`config.mk`:
```
export PLATFORM = ihp-sg13g2
export DESIGN_NAME = zigzag_reorder
export DESIGN_NICKNAME = d
export VERILOG_FILES = /design/src/rtl/zigzag_reorder.sv
export SDC_FILE = /design/constraint.sdc
export NUM_CORES = 1
export LEC_CHECK = 0
export ABC_AREA = 0
export BUFFER_PORTS_ARGS = -buffer_cell sg13g2_buf_2
export CORE_MARGIN = 17
export CORE_UTILIZATION = 40
export DETAILED_ROUTE_END_ITERATION = 12
export PLACE_DENSITY_LB_ADDON = 0.1
export SKIP_CTS_REPAIR_TIMING = 1
export SYNTH_ARGS = -nofsm -noshare
export SYNTH_HDL_FRONTEND = slang
export SYNTH_SLANG_ARGS = --single-unit
```
`constraint.sdc`:
```
create_clock -name clk -period 1.9 [get_ports clk]
set_input_delay 0.38 -clock clk [delete_from_list [all_inputs] [get_ports clk]]
set_output_delay 0.38 -clock clk [all_outputs]
set_load 0.1 [all_outputs]
```
`src/rtl/zigzag_reorder.sv`:
```
// Ping-pong 8x8 block buffer: accepts 64 coefficients in raster order and
// re-emits them in JPEG zigzag order, one coefficient per cycle on each side.
module zigzag_reorder #(
    parameter int unsigned DATA_W = 8
) (
    input  logic              clk,
    input  logic              rst,
    input  logic [DATA_W-1:0] in_data,
    input  logic              in_valid,
    output logic              in_ready,
    output logic [DATA_W-1:0] out_data,
    output logic              out_valid,
    input  logic              out_ready,
    output logic [5:0]        out_idx,
    output logic              out_last
);

    // Raster address of the coefficient at a given zigzag position.
    function automatic logic [5:0] zz_addr(input logic [5:0] pos);
        logic [5:0] a;
        case (pos)
            6'd0:  a = 6'd0;  6'd1:  a = 6'd1;  6'd2:  a = 6'd8;  6'd3:  a = 6'd16;
            6'd4:  a = 6'd9;  6'd5:  a = 6'd2;  6'd6:  a = 6'd3;  6'd7:  a = 6'd10;
            6'd8:  a = 6'd17; 6'd9:  a = 6'd24; 6'd10: a = 6'd32; 6'd11: a = 6'd25;
            6'd12: a = 6'd18; 6'd13: a = 6'd11; 6'd14: a = 6'd4;  6'd15: a = 6'd5;
            6'd16: a = 6'd12; 6'd17: a = 6'd19; 6'd18: a = 6'd26; 6'd19: a = 6'd33;
            6'd20: a = 6'd40; 6'd21: a = 6'd48; 6'd22: a = 6'd41; 6'd23: a = 6'd34;
            6'd24: a = 6'd27; 6'd25: a = 6'd20; 6'd26: a = 6'd13; 6'd27: a = 6'd6;
            6'd28: a = 6'd7;  6'd29: a = 6'd14; 6'd30: a = 6'd21; 6'd31: a = 6'd28;
            6'd32: a = 6'd35; 6'd33: a = 6'd42; 6'd34: a = 6'd49; 6'd35: a = 6'd56;
            6'd36: a = 6'd57; 6'd37: a = 6'd50; 6'd38: a = 6'd43; 6'd39: a = 6'd36;
            6'd40: a = 6'd29; 6'd41: a = 6'd22; 6'd42: a = 6'd15; 6'd43: a = 6'd23;
            6'd44: a = 6'd30; 6'd45: a = 6'd37; 6'd46: a = 6'd44; 6'd47: a = 6'd51;
            6'd48: a = 6'd58; 6'd49: a = 6'd59; 6'd50: a = 6'd52; 6'd51: a = 6'd45;
            6'd52: a = 6'd38; 6'd53: a = 6'd31; 6'd54: a = 6'd39; 6'd55: a = 6'd46;
            6'd56: a = 6'd53; 6'd57: a = 6'd60; 6'd58: a = 6'd61; 6'd59: a = 6'd54;
            6'd60: a = 6'd47; 6'd61: a = 6'd55; 6'd62: a = 6'd62;
            default: a = 6'd63;
        endcase
        return a;
    endfunction

    logic [DATA_W-1:0] mem [0:1][0:63];

    logic [1:0]        full_q, full_d;
    logic              wr_bank_q, wr_bank_d;
    logic              rd_bank_q, rd_bank_d;
    logic [5:0]        wr_idx_q, wr_idx_d;
    logic [5:0]        rd_idx_q, rd_idx_d;
    logic [DATA_W-1:0] out_data_q, out_data_d;
    logic              out_valid_q, out_valid_d;
    logic [5:0]        out_idx_q, out_idx_d;
    logic              out_last_q, out_last_d;

    logic              wr_en;
    logic              load;
    logic [DATA_W-1:0] rd_data;

    assign in_ready  = ~full_q[wr_bank_q];
    assign wr_en     = in_valid & in_ready;
    assign load      = full_q[rd_bank_q] & (~out_valid_q | out_ready);
    assign rd_data   = mem[rd_bank_q][zz_addr(rd_idx_q)];

    assign out_data  = out_data_q;
    assign out_valid = out_valid_q;
    assign out_idx   = out_idx_q;
    assign out_last  = out_last_q;

    // Bank storage; no reset needed since the full flags gate every read.
    always_ff @(posedge clk) begin
        if (wr_en) begin
            mem[wr_bank_q][wr_idx_q] <= in_data;
        end
    end

    // Next-state for write/read pointers, full flags and the output register.
    always_comb begin
        full_d      = full_q;
        wr_bank_d   = wr_bank_q;
        rd_bank_d   = rd_bank_q;
        wr_idx_d    = wr_idx_q;
        rd_idx_d    = rd_idx_q;
        out_data_d  = out_data_q;
        out_valid_d = out_valid_q;
        out_idx_d   = out_idx_q;
        out_last_d  = out_last_q;

        if (wr_en) begin
            wr_idx_d = wr_idx_q + 6'd1;
            if (wr_idx_q == 6'd63) begin
                full_d[wr_bank_q] = 1'b1;
                wr_bank_d         = ~wr_bank_q;
            end
        end

        // Writer only targets a non-full bank and reader only a full one, so
        // a completion and a release in the same cycle always hit different bits.
        if (load) begin
            out_data_d  = rd_data;
            out_idx_d   = rd_idx_q;
            out_last_d  = (rd_idx_q == 6'd63);
            out_valid_d = 1'b1;
            rd_idx_d    = rd_idx_q + 6'd1;
            if (rd_idx_q == 6'd63) begin
                full_d[rd_bank_q] = 1'b0;
                rd_bank_d         = ~rd_bank_q;
            end
        end else if (out_ready) begin
            out_valid_d = 1'b0;
        end
    end

    // Control and output registers with synchronous reset.
    always_ff @(posedge clk) begin
        if (rst) begin
            full_q      <= 2'b00;
            wr_bank_q   <= 1'b0;
            rd_bank_q   <= 1'b0;
            wr_idx_q    <= 6'd0;
            rd_idx_q    <= 6'd0;
            out_data_q  <= '0;
            out_valid_q <= 1'b0;
            out_idx_q   <= 6'd0;
            out_last_q  <= 1'b0;
        end else begin
            full_q      <= full_d;
            wr_bank_q   <= wr_bank_d;
            rd_bank_q   <= rd_bank_d;
            wr_idx_q    <= wr_idx_d;
            rd_idx_q    <= rd_idx_d;
            out_data_q  <= out_data_d;
            out_valid_q <= out_valid_d;
            out_idx_q   <= out_idx_d;
            out_last_q  <= out_last_d;
        end
    end

endmodule

```
`ihp-sg13g2_excerpts/config.mk`:
```
# From ihp-sg13g2/config.mk (excerpt)
# A value set with ?= is a default, which the design's own settings replace.
export DONT_USE_CELLS += \
sg13g2_lgcp_1 \
sg13g2_sighold \
sg13g2_slgcp_1 \
sg13g2_dfrbp_2
export MIN_ROUTING_LAYER    ?= Metal2
export MAX_ROUTING_LAYER    ?= Metal5
```
`ihp-sg13g2_excerpts/tech.lef`:
```
# From ihp-sg13g2/lef/sg13g2_tech.lef (excerpt)
LAYER Metal2
  TYPE ROUTING ;
  DIRECTION VERTICAL ;
  PITCH 0.48 ;
  WIDTH 0.20 ;
END Metal2
LAYER Metal3
  TYPE ROUTING ;
  DIRECTION HORIZONTAL ;
  PITCH 0.42 ;
  WIDTH 0.20 ;
END Metal3
LAYER Metal4
  TYPE ROUTING ;
  DIRECTION VERTICAL ;
  PITCH 0.48 ;
  WIDTH 0.20 ;
END Metal4
LAYER Metal5
  TYPE ROUTING ;
  DIRECTION HORIZONTAL ;
  PITCH 0.42 ;
  WIDTH 0.20 ;
END Metal5
# From ihp-sg13g2/lef/sg13g2_stdcell.lef (excerpt)
SITE CoreSite
  CLASS CORE ;
  SIZE 0.48 BY 3.78 ;
END CoreSite
```
`ihp-sg13g2_excerpts/setRC.tcl`:
```
# From ihp-sg13g2/setRC.tcl (excerpt)
# kohm/um and pF/um, for estimates until the routed wires are extracted.
set_layer_rc -layer Metal2 -resistance 2.53519E-03 -capacitance 1.69121E-04
set_layer_rc -layer Metal3 -resistance 1.54329E-03 -capacitance 1.82832E-04
set_layer_rc -layer Metal4 -resistance 6.31424E-04 -capacitance 1.66454E-04
set_layer_rc -layer Metal5 -resistance 6.84051E-04 -capacitance 8.57431E-05
set_wire_rc -signal -resistance 2.07259E-03 -capacitance 1.73072E-04
set_wire_rc -clock -resistance 2.48603E-03 -capacitance 1.44812E-04
```
`ihp-sg13g2_excerpts/cells.lib`:
```
/* Parts of the Liberty data used for synthesis and timing (excerpt, values as in the source).
   Cells: for some kinds of gate, the type with the most instances after synthesis of run 1. Some
   cells of the worst setup path after synthesis of run 1 are included. Some of that path's arcs
   have their delay table, with only the index points near the path's slews and loads. The other
   tables are samples, cut to their first index points. Other cells, attributes and tables are
   omitted. */
/* ihp-sg13g2/lib/sg13g2_stdcell_typ_1p20V_25C.lib */
library (sg13g2_stdcell_typ_1p20V_25C) {
  delay_model : table_lookup;
  capacitive_load_unit (1,pf);
  leakage_power_unit : "1pW";
  time_unit : "1ns";
  voltage_unit : "1V";
  input_threshold_pct_fall : 50;
  input_threshold_pct_rise : 50;
  nom_temperature : 25;
  nom_voltage : 1.2;
  output_threshold_pct_fall : 50;
  output_threshold_pct_rise : 50;
  slew_lower_threshold_pct_fall : 20;
  slew_lower_threshold_pct_rise : 20;
  slew_upper_threshold_pct_fall : 80;
  slew_upper_threshold_pct_rise : 80;
  operating_conditions (sg13g2_stdcell_typ_1p20V_25C) {
    process : 1;
    temperature : 25;
    voltage : 1.2;
  }
  power_lut_template (POWER_7x7ds1) {
    variable_1 : input_transition_time;
    variable_2 : total_output_net_capacitance;
  }
  lu_table_template (TIMING_DELAY_7x7ds1) {
    variable_1 : input_net_transition;
    variable_2 : total_output_net_capacitance;
  }
  power_lut_template (passive_POWER_7x1ds1) {
    variable_1 : input_transition_time;
  }
  cell (sg13g2_buf_1) {
    area : 7.2576;
    cell_leakage_power : 110.317;
    pin (X) {
      direction : "output";
      function : "A";
      max_capacitance : 0.3;
    }
    pin (A) {
      direction : "input";
      capacitance : 0.00226339;
      rise_capacitance : 0.00229273;
      fall_capacitance : 0.00223405;
    }
  }
  cell (sg13g2_buf_8) {
    area : 23.5872;
    pin (X) {
      direction : "output";
      function : "A";
      max_capacitance : 2.4;
      timing () {
        related_pin : "A";
        timing_sense : positive_unate;
        timing_type : combinational;
        cell_fall (TIMING_DELAY_7x7ds1) {
          index_1 ("0.0186, 0.0966, 0.174");
          index_2 ("0.001, 0.1872");
          values ( \
            "0.0630408, 0.128584", \
            "0.100198, 0.166951", \
            "0.124937, 0.193854" \
          );
        }
      }
    }
    pin (A) {
      direction : "input";
      capacitance : 0.00856578;
      rise_capacitance : 0.00870885;
      fall_capacitance : 0.00842272;
    }
  }
  cell (sg13g2_dfrbpq_1) {
    area : 48.9888;
    cell_leakage_power : 510.516;
    pin (Q) {
      direction : "output";
      function : "IQ";
      max_capacitance : 0.3;
      timing () {
        related_pin : "CLK";
        timing_sense : non_unate;
        timing_type : rising_edge;
        cell_fall (TIMING_DELAY_7x7ds1) {
          index_1 ("0.0186, 0.0966");
          index_2 ("0.0648, 0.108, 0.18");
          values ( \
            "0.300859, 0.396453, 0.555453", \
            "0.338701, 0.434144, 0.593605" \
          );
        }
      }
    }
    pin (CLK) {
      direction : "input";
      capacitance : 0.00276968;
      rise_capacitance : 0.00296935;
      fall_capacitance : 0.00253673;
      internal_power () {
        rise_power (passive_POWER_7x1ds1) {
          index_1 ("0.0186, 0.0966, 0.174");
          values ( \
            "0.0110468, 0.0106605, 0.0106869" \
          );
        }
      }
    }
    pin (D) {
      direction : "input";
      capacitance : 0.00141962;
      rise_capacitance : 0.00140953;
      fall_capacitance : 0.00142972;
    }
    pin (RESET_B) {
      direction : "input";
      capacitance : 0.00508666;
      rise_capacitance : 0.00509659;
      fall_capacitance : 0.00507838;
    }
    ff (IQ,IQN) {
      clear : "RESET_B'";
      clocked_on : "CLK";
      next_state : "D";
    }
  }
  cell (sg13g2_mux2_1) {
    area : 18.144;
    cell_leakage_power : 246.339;
    pin (X) {
      direction : "output";
      function : "(!S*A0)+(S*A1)";
      max_capacitance : 0.3;
      internal_power () {
        related_pin : "S";
        rise_power (POWER_7x7ds1) {
          index_1 ("0.0186, 0.0966, 0.174");
          index_2 ("0.001, 0.0234, 0.039");
          values ( \
            "0.00907677, 0.00945737, 0.00948487", \
            "0.00898543, 0.00934673, 0.00940513", \
            "0.00895423, 0.00924473, 0.00930633" \
          );
        }
      }
    }
    pin (A0) {
      direction : "input";
      capacitance : 0.00278055;
      rise_capacitance : 0.00282301;
      fall_capacitance : 0.00273808;
    }
    pin (A1) {
      direction : "input";
      capacitance : 0.00288461;
      rise_capacitance : 0.0029269;
      fall_capacitance : 0.00284232;
    }
    pin (S) {
      direction : "input";
      capacitance : 0.00505031;
      rise_capacitance : 0.00509659;
      fall_capacitance : 0.00500403;
    }
  }
  cell (sg13g2_nand2_1) {
    area : 7.2576;
    cell_leakage_power : 81.2456;
    pin (Y) {
      direction : "output";
      function : "!(A*B)";
      max_capacitance : 0.3;
    }
    pin (A) {
      direction : "input";
      capacitance : 0.00288593;
      rise_capacitance : 0.00292764;
      fall_capacitance : 0.00284422;
    }
    pin (B) {
      direction : "input";
      capacitance : 0.00297812;
      rise_capacitance : 0.00309603;
      fall_capacitance : 0.0028602;
    }
  }
  cell (sg13g2_nand2b_1) {
    area : 9.072;
    pin (Y) {
      direction : "output";
      function : "!(!A_N*B)";
      max_capacitance : 0.3;
      timing () {
        related_pin : "B";
        timing_sense : negative_unate;
        timing_type : combinational;
        cell_rise (TIMING_DELAY_7x7ds1) {
          index_1 ("0.0966, 0.174, 0.3294");
          index_2 ("0.001, 0.0234");
          values ( \
            "0.0523392, 0.133828", \
            "0.0661732, 0.168479", \
            "0.0846568, 0.222798" \
          );
        }
      }
    }
    pin (A_N) {
      direction : "input";
      capacitance : 0.00224218;
      rise_capacitance : 0.0022721;
      fall_capacitance : 0.00221226;
    }
    pin (B) {
      direction : "input";
      capacitance : 0.00302537;
      rise_capacitance : 0.00314371;
      fall_capacitance : 0.00290704;
    }
  }
  cell (sg13g2_nor2_2) {
    area : 10.8864;
    pin (Y) {
      direction : "output";
      function : "!(A+B)";
      max_capacitance : 0.3;
      timing () {
        related_pin : "A";
        timing_sense : negative_unate;
        timing_type : combinational;
        cell_rise (TIMING_DELAY_7x7ds1) {
          index_1 ("0.0186, 0.0966");
          index_2 ("0.001, 0.0234, 0.039");
          values ( \
            "0.0393946, 0.106203, 0.15156", \
            "0.0627281, 0.136898, 0.183051" \
          );
        }
      }
    }
    pin (A) {
      direction : "input";
      capacitance : 0.00580332;
      rise_capacitance : 0.0057576;
      fall_capacitance : 0.00584904;
    }
    pin (B) {
      direction : "input";
      capacitance : 0.00560432;
      rise_capacitance : 0.00575112;
      fall_capacitance : 0.00545751;
    }
  }
}
```
After elaboration in Yosys (flattened, before gate mapping)
Memory sizes are Yosys's and may differ from the RTL's. A register that Yosys moved wholly into a read port is not among the register bits.
Cells that the tools add are included.
Widths: inputs -> output; s select.
{"block": "word_totals", "reg_bits": 32, "ramBits": 1024, "rom_bits": 384, "output_inout_bits": 17, "wordCells": 65, "mem_count": 2}
{"memory": "mem", "depth": 2, "width": 512, "read_ports": 1, "rd_ports_with_merged_regs": 1, "write_ports": 1, "line_no": "43", "rtl": "logic [DATA_W-1:0] mem [0:1][0:63];"}
{"memory": "(no name shown)", "depth": 64, "width": 6, "read_ports": 1, "rd_ports_with_merged_regs": 1, "write_ports": 0, "line_no": "21", "rtl": "case (pos)"}
{"block": "op_classes", "addsub": 2, "order_cmp": 7, "n_eq_ne": 2, "mux": 25, "n_bitwise": 12, "n_reduce_logical": 6}
{"op": "$mux 512", "n": 1}
{"op": "$bmux 8 s6", "n": 1}
{"op": "$demux 8 s6", "n": 1}
{"op": "$mux 8", "n": 3}
{"op": "$ge 7x7->1 const B", "n": 2}
{"op": "$not 6->7", "n": 2}
{"op": "$add 6x1->6 const B", "n": 2}
{"op": "$eq 6x6->1 const B", "n": 2}
{"op": "$mux 6", "n": 2}
{"op": "$mux 1", "n": 11}
{"op": "$mux 2", "n": 4}
{"op": "$lt 7x1->1 const B", "n": 1}
{"op": "$lt 1x2->1 const B", "n": 2}
{"op": "$not 1->1", "n": 4}
{"op": "$reduce_and 2->1", "n": 2}
{"op": "$logic_and 1x1->1", "n": 3}
{"op": "$and 1x1->1", "n": 2}
{"op": "$and 2x2->2", "n": 1}
{"op": "$demux 1 s1", "n": 2}
{"op": "$ge 1x1->1 const B", "n": 2}
{"op": "$not 2->2", "n": 1}
{"op": "$or 2x2->2", "n": 1}
{"op": "$reduce_bool 2->1", "n": 1}
{"op": "$or 1x1->1", "n": 1}

Depth between registers and ports, before layout
Gate-level depths: netlist of run 1.
{"block": "logic_depth", "ltp_word": 10, "ltp_mapped": 12}

Worst setup path before layout of run 1
No wires, ideal clock.
{"block": "synth_timing", "path_type": "register to register", "startpoint": "register out_valid_q, in the netlist out_valid", "endpoint": "register (tool-made name)", "t_arrival_ns": 1.447, "required_time_ns": 1.772, "setup_slack_ns": 0.324, "path_stages_with_launch": 11, "path_cell_list": "dfrbpq_1 -> nand2b_1 -> buf_2 -> nand3_1 -> buf_4 -> nor2_2 -> mux2_1 -> buf_8 -> mux2_1 -> nand4_1 -> a22oi_1"}
{"item": "from (decl)", "line_no": "51", "rtl": "logic out_valid_q, out_valid_d;"}
{"item": "from (signal assigned)", "line_no": "132", "rtl": "out_valid_q <= out_valid_d;"}

Cells and area after synthesis of run 1, for the excerpt's cell types
{"cell": "mux2_1", "n": 1078, "total_area_um2": 19559.2}
{"cell": "dfrbpq_1", "n": 1063, "total_area_um2": 52075.1}
{"cell": "buf_1", "n": 162, "total_area_um2": 1175.7}
{"cell": "nand2_1", "n": 145, "total_area_um2": 1052.4}
{"cell": "nand2b_1", "n": 37, "total_area_um2": 335.7}
{"cell": "buf_8", "n": 30, "total_area_um2": 707.6}
{"cell": "nor2_2", "n": 6, "total_area_um2": 65.3}
{"cell": "types not in the excerpt (29)", "n": 1042, "total_area_um2": 18215.3}
{"cell": "all cells", "n": 3563, "total_area_um2": 93186.3}

Worst setup path after synthesis of run 1, arc by arc
No wires, ideal clock.
{"block": "synth_path_start", "path_type": "register to register", "launch_clk_at_ns": 0.0000}
{"cell": "dfrbpq_1", "arc": "CLK to Q", "edges": "rise to fall", "in_slew_ns": 0.0000, "load_pF": 0.1029, "cell_delay_ns": 0.3762, "t_out_ns": 0.3762}
{"cell": "nand2b_1", "arc": "B to Y", "edges": "fall to rise", "in_slew_ns": 0.3160, "load_pF": 0.0027, "cell_delay_ns": 0.0931, "t_out_ns": 0.4693}
{"cell": "buf_2", "arc": "A to X", "edges": "rise to rise", "in_slew_ns": 0.0752, "load_pF": 0.0183, "cell_delay_ns": 0.1100, "t_out_ns": 0.5793}
{"cell": "nand3_1", "arc": "C to Y", "edges": "rise to fall", "in_slew_ns": 0.0504, "load_pF": 0.0036, "cell_delay_ns": 0.0833, "t_out_ns": 0.6626}
{"cell": "buf_4", "arc": "A to X", "edges": "fall to fall", "in_slew_ns": 0.0620, "load_pF": 0.0295, "cell_delay_ns": 0.1032, "t_out_ns": 0.7658}
{"cell": "nor2_2", "arc": "A to Y", "edges": "fall to rise", "in_slew_ns": 0.0384, "load_pF": 0.0183, "cell_delay_ns": 0.0984, "t_out_ns": 0.8642}
{"cell": "mux2_1", "arc": "S to X", "edges": "rise to fall", "in_slew_ns": 0.1049, "load_pF": 0.0084, "cell_delay_ns": 0.1962, "t_out_ns": 1.0603}
{"cell": "buf_8", "arc": "A to X", "edges": "fall to fall", "in_slew_ns": 0.0512, "load_pF": 0.0319, "cell_delay_ns": 0.0895, "t_out_ns": 1.1499}
{"cell": "mux2_1", "arc": "S to X", "edges": "fall to rise", "in_slew_ns": 0.0285, "load_pF": 0.0031, "cell_delay_ns": 0.1263, "t_out_ns": 1.2762}
{"cell": "nand4_1", "arc": "B to Y", "edges": "rise to fall", "in_slew_ns": 0.0333, "load_pF": 0.0031, "cell_delay_ns": 0.0931, "t_out_ns": 1.3693}
{"cell": "a22oi_1", "arc": "A1 to Y", "edges": "fall to rise", "in_slew_ns": 0.0785, "load_pF": 0.0014, "cell_delay_ns": 0.0780, "t_out_ns": 1.4473}
{"block": "synth_path_end", "t_arrival_ns": 1.4473, "required_time_ns": 1.7717, "setup_slack_ns": 0.3244}

==> reports/qor.yml, run 1 <==
status: "finished with violations"
violations: "fanout limit"
ys_warn_count: 1
vias_per_cell: 6.10
grtUsagemetal4_pct: 0.134
netlist_area_sq_um: 93200
antenna_cells: 0
rows: 127
finalCritPeriodShare_pct: 95.2
syn_area_per_cell_sq_um: 26.2
start_util_pct: 40.3
worstMarginPinSlew_ns: 0.516
multiInputGateArea_sq_um: 36200
syn_inst: 3563
setup_tns_ns: 0
p_sw_share_pct: 15.1
cts_max_path_buffers: 4
cts_tree: "done"
wl_metal2_mm: 103
dp_slack_ns: -0.181
fillers: 12600
grt_max_degree: 17
layout_common_cells: "mux2_1 (1076), tiehi (1063), dfrbpq_1 (1062)"
die_area_sq_um: 267000
path_max_fanout: 6
max-cap-violations: 0
dp_cells: 4855
required_ns: 2.20
die_x_um: 517
avgRoutedWirePerCell_um: 41.2
whs_path_depth: 2
num_tap_cells: 0
final_common_cell: "mux2_1"
combinationalPowerShare_pct: 2.2
ff_latch_area_sq_um: 52100
crit_type: "reg2reg"
core_area_sq_um: 231000
io_pins: 29
clk_pin_slew_ns: 0.03
cts.sinks: 1063
grt_pass1_vias: 33700
fmax_mhz: 553
cp.arrival_ns: 2.10
skew_ns: 0.0156
cts_buffers: 182
wl_metal3_mm: 101
clk_latency_ns: 0.43
ys_seq_elements: 1063
hold_violations: 0
grt_setup_unrepaired: "yes"
worst-r2r-setup-slack_ns: 0.09
reg2reg_depth: 10
intPower_mw: 45.5
p_leak_nw: 8260
synth.distinct_cells: 36
total_power_mw: 53.6
drc: 0
final_cells: 5049
min_to: "out_valid"
clock-root-buffer: "buf_16"
maxSlewHeadroom_pct: 79.4
setup_ws_ns: 0.0918
hold_class: "in2reg"
drv_fanout: 1
place_congestion: 0.477
overflow: 0
grt.busiest_layer: "Metal2"
critical_path.endpoint_type: "flop"
grt_pass1_wl_mm: 293
nets: 5057
first_iter_violations: 1446
fin_crit_ns: 1.81
syn_to_final_growth_pct: 19.3
h-tree-depth: 5
route.metal4.wl_mm: 3.51
p_clk_share_pct: 40.2
track_usage_pct: 9.97
power.switching_mw: 8.11
antenna_found_initial: 2
dpl.hpwl_mm: 157
slew_violations: 0
worstReg2RegEnd: "out_data[1]"
dr.pass1.iters: 5
hp-start: "rst"
drive_above_1_share_pct: 11.3
totalWireLength_mm: 208
vias: 30800
numPortBuffers: 28
synth-seq-area-share_pct: 55.9
worstSetupStartpointType: "flop"
fp.dieH_um: 517
drt.antenna.violating_nets: 0
grt_use_metal2_pct: 22.3
setup_viol: 0
power.density_nw_per_um2: 482
ir_worst_vdd_v: 0.0134
use_metal3_pct: 17.7
pwr-share-seq_pct: 57.5
-- cells by family after synthesis --
logic type / count (synthesis) / synth area share [%]
buffers and inverters: 458 / 5.39
AOI/OAI and AO/OA: 186 / 2.06
other: 1 / 0.00779
DFF: 1063 / 55.9
xor gates and xnor gates: 20 / 0.312
and+or+nand+nor: 496 / 4.69
muxes: 1339 / 31.7
-- final cells by class --
class                      instances  area share (%)
tie                             1063            6.94
inverter                          25           0.145
multi-input combinational       2041            32.5
clock inverter                     1         0.00490
sequential                      1063            46.8
timing repair buffer             669            5.92
clock buffer                     187            7.63
-- routing by layer --
metal	vias to the layer above	part of all wire (%)
Metal3	413	49
Metal4	9	1.7
Metal5	-	0.055
Metal1	16000	-
Metal2	14400	50
-- worst max path at each step --
stage,startpoint,end,slack (ns),depth (start not counted)
2_1_floorplan,out_valid,flop,0.32,10
3_3_place_gp,out_ready,flop,-0.16,10
3_5_place_dp,flop,out_data[5],-0.18,9
4_1_cts,flop,out_data[2],-0.18,10
5_1_grt,wr_bank_q,mem[1][285],-0.01,8
6_report,flop,out_data[1],0.09,10
-- through the flow --
step                      hold WS (ns)  cell area [sq um]  util [%]
after floorplan                  0.283             101000         -
after global placement           0.286             102000      44.3
after detailed placement         0.289             102000      44.3
after CTS                       0.0230             111000      47.9
after global routing            0.0173             111000      48.1
final                            0.143             111000      48.1
-- synth_stat cells --
cell      number  area [sq um]
a21o_1        12           152
a21oi_1       43           390
a221oi_1      23           334
a22oi_1       34           369
and2_1        19           172
and3_1         4          50.8
and4_1         3          43.5
buf_1        162          1180
buf_2         96           871
buf_4        145          2100
buf_8         30           708
dfrbpq_1    1063         52100
inv_1         17          92.5
inv_2          5          36.3
inv_4          3          32.7
mux2_1      1078         19600
mux4_1       261          9940
nand2_1      145          1050
nand2_2       41           446
nand2b_1      37           336
nand2b_2       1          14.5
nand3_1       50           454
nand3b_1       4          50.8
nand4_1       20           218
nor2_1        80           581
nor2_2         6          65.3
nor2b_1       13           118
nor3_1        29           263
nor3_2         6          98.0
nor4_1        26           283
o21ai_1       74           671
or2_1          7          63.5
or3_1          5          63.5
tiehi          1          7.26
xnor2_1       15           218
xor2_1         5          72.6
-- registers in the layout, summed over array words and instances (netlist names), named ones only --
name,flops
rd_idx_q,6
out_last,1
out_valid,1
wr_bank_q,1
mem,1024
rd_bank_q,1
full_q,2
out_idx,6
out_data,8
wr_idx_q,6
-- power by group through the flow --
stage                     Sequential (mW)  Clock [mW]  Combinational (mW)
after CTS                            30.9        21.7                1.18
after floorplan                      31.1           0               0.784
after global placement               31.1           0                1.18
final                                30.9        21.6                1.20
after global routing                 30.9        22.5                1.34
after detailed placement             31.1           0                1.18
-- worst max-delay path, cell delays in order, from the launching register on --
cell	delay [ns]
dfrbpq_2	0.21
buf_4	0.14
buf_4	0.14
mux4_1	0.27
mux2_1	0.13
o21ai_1	0.18
buf_4	0.16
o21ai_1	0.07
buf_4	0.10
a221oi_1	0.22
nor4_1	0.09
Power figures use the tool's default switching activity.
==> run 2, diff against run 1 <==
--- a/config.mk
+++ b/config.mk
@@ -8,7 +8,8 @@
 export ABC_AREA = 0
 export BUFFER_PORTS_ARGS = -buffer_cell sg13g2_buf_2
 export CORE_MARGIN = 17
-export CORE_UTILIZATION = 40
+export CORE_UTILIZATION = 63
+export CTS_BUF_LIST = sg13g2_buf_2 sg13g2_buf_4 sg13g2_buf_8
 export DETAILED_ROUTE_END_ITERATION = 12
 export PLACE_DENSITY_LB_ADDON = 0.1
 export SKIP_CTS_REPAIR_TIMING = 1
==> run 2 against run 1 <==
Effect of this change:
- the run still ends with fanout limit unresolved
- clock skew increased by 0.0032 ns
- sequential share of layout area increased by 1.7 points
- critical path depth decreased by 3
- final cell count decreased by 0.79%
- maximum frequency decreased by 4.4%
- sequential power about the same
- clock power decreased by 40%
- hold slack improved by 0.15 ns
- critical path type unchanged
- largest cell class unchanged
==> reports/qor.yml, run 2 (same netlist as run 1, synthesis figures left out) <==
status: "finished with violations"
violations: "fanout limit"
maxSlewHeadroom_pct: 83.8
fin_crit_ns: 1.89
overflow: 0
vias_per_cell: 6.32
fillers: 5806
dp_cells: 4815
core_area_sq_um: 147000
grt_pass1_wl_mm: 272
layout_common_cells: "mux2_1 (1078), tiehi (1063), dfrbpq_1 (1060)"
h-tree-depth: 5
wl_metal3_mm: 86.2
hold_violations: 0
drc: 0
p_clk_share_pct: 28.9
antenna_cells: 0
final_cells: 5009
place_congestion: 0.521
finalCritPeriodShare_pct: 99.6
start_util_pct: 63.6
die_x_um: 419
setup_viol: 0
totalWireLength_mm: 188
die_area_sq_um: 175000
slew_violations: 0
num_tap_cells: 0
first_iter_violations: 1793
worstSetupStartpointType: "flop"
power.switching_mw: 6.61
worstReg2RegEnd: "out_data[4]"
whs_ns: 0.290
worst-r2r-setup-slack_ns: 0.008
cp.arrival_ns: 2.21
max-cap-violations: 0
route.metal4.wl_mm: 6.38
combinationalPowerShare_pct: 2.6
numPortBuffers: 28
drt.antenna.violating_nets: 0
track_usage_pct: 13.6
pwr-share-seq_pct: 68.5
fp.dieH_um: 419
grt_setup_unrepaired: "yes"
largest_register: "mem"
setup_ws_ns: 0.00828
grt_max_degree: 17
dp_slack_ns: -0.0562
vias: 31700
intPower_mw: 38.4
clk_pin_slew_ns: 0.03
fmax_mhz: 529
cts.sinks: 1063
setup_tns_ns: 0
grt_pass1_vias: 33500
hold_class: "in2reg"
p_sw_share_pct: 14.7
wl_metal2_mm: 94.5
skew_ns: 0.0187
p_leak_nw: 3180
clk_latency_ns: 0.46
crit_type: "reg2reg"
dr.pass1.iters: 5
cts_max_path_buffers: 4
rows: 101
whs_path_depth: 5
path_max_fanout: 8
worstMarginPinSlew_ns: 0.407
dpl.hpwl_mm: 143
hp-start: "in_valid"
syn_to_final_growth_pct: 15.2
clock-root-buffer: "buf_8"
drv_fanout: 1
reg2reg_depth: 7
timing.rr.start: "full_q[1]"
cts_buffers: 182
drive_above_1_share_pct: 11.0
cts_tree: "done"
avgRoutedWirePerCell_um: 37.4
ir_worst_vdd_v: 0.00638
largest_register_ffs: 1024
nets: 5017
required_ns: 2.22
critical_path.endpoint_type: "flop"
power.density_nw_per_um2: 419
min_to: "wr_idx_q[3]"
antenna_found_initial: 0
final_common_cell: "mux2_1"
io_pins: 29
final_util_pct: 73.2
-- run 2: cell types whose count changed in the layout (fill, tap and decap cells not counted), sizes merged --
cell  before  now
buf      856  816
-- run 2: critical path, cell delays in order (launching register included) --
cell and delay [ns]:
dfrbpq_1 0.32, mux2_1 0.25, and2_2 0.22, buf_8 0.12, buf_1 0.19, nand4_1 0.23
a221oi_1 0.31, nor4_2 0.13
-- run 2: layer usage --
layer | GRT usage [%] | share of wire, %
Metal3 | 22.6 | 46
Metal2 | 32.2 | 50
Metal5 | 0.0556 | 0.28
Metal4 | 0.292 | 3.4
-- run 2: power by group through the flow --
stage / Combinational (mW) / Clock [mW] / Sequential, mW
after floorplan: 0.784 / 0 / 31.1
after global placement: 1.09 / 0 / 31.1
after detailed placement: 1.10 / 0 / 31.1
after CTS: 1.11 / 13.0 / 30.8
after global routing: 1.27 / 13.8 / 30.8
final: 1.16 / 13.0 / 30.8
-- run 2: how the worst max path moves through the flow --
| stage | startpoint | endpoint | slack [ns] |
|---|---|---|---|
| after global routing | full_q[0] | mem[0][2] | -0.04 |
| after floorplan | out_valid | flop | 0.32 |
| after detailed placement | flop | out_data[5] | -0.06 |
| after CTS | flop | out_data[5] | -0.07 |
| final | full_q[1] | out_data[4] | 0.008 |
| after global placement | full_q[0] | mem[1][313] | -0.05 |
-- run 2: metrics by stage --
| stage | total power [mW] | cell area, sq um |
|---|---|---|
| after floorplan | 31.8 | 101000 |
| after global routing | 45.9 | 107000 |
| after CTS | 44.9 | 107000 |
| after detailed placement | 32.2 | 103000 |
| after global placement | 32.2 | 103000 |
| final | 45.0 | 107000 |
-- run 2: cell type report --
cell class / instances / area (sq um) / share of cell area (%)
tie cells: 1063 / 7710 / 7.19
flip-flops and latches: 1063 / 52100 / 48.5
repair buffers: 629 / 6830 / 6.36
clock buffers: 187 / 4410 / 4.11
multi-input cells: 2041 / 36100 / 33.7
inverters: 25 / 161 / 0.150
clock inverters: 1 / 5.44 / 0.00507
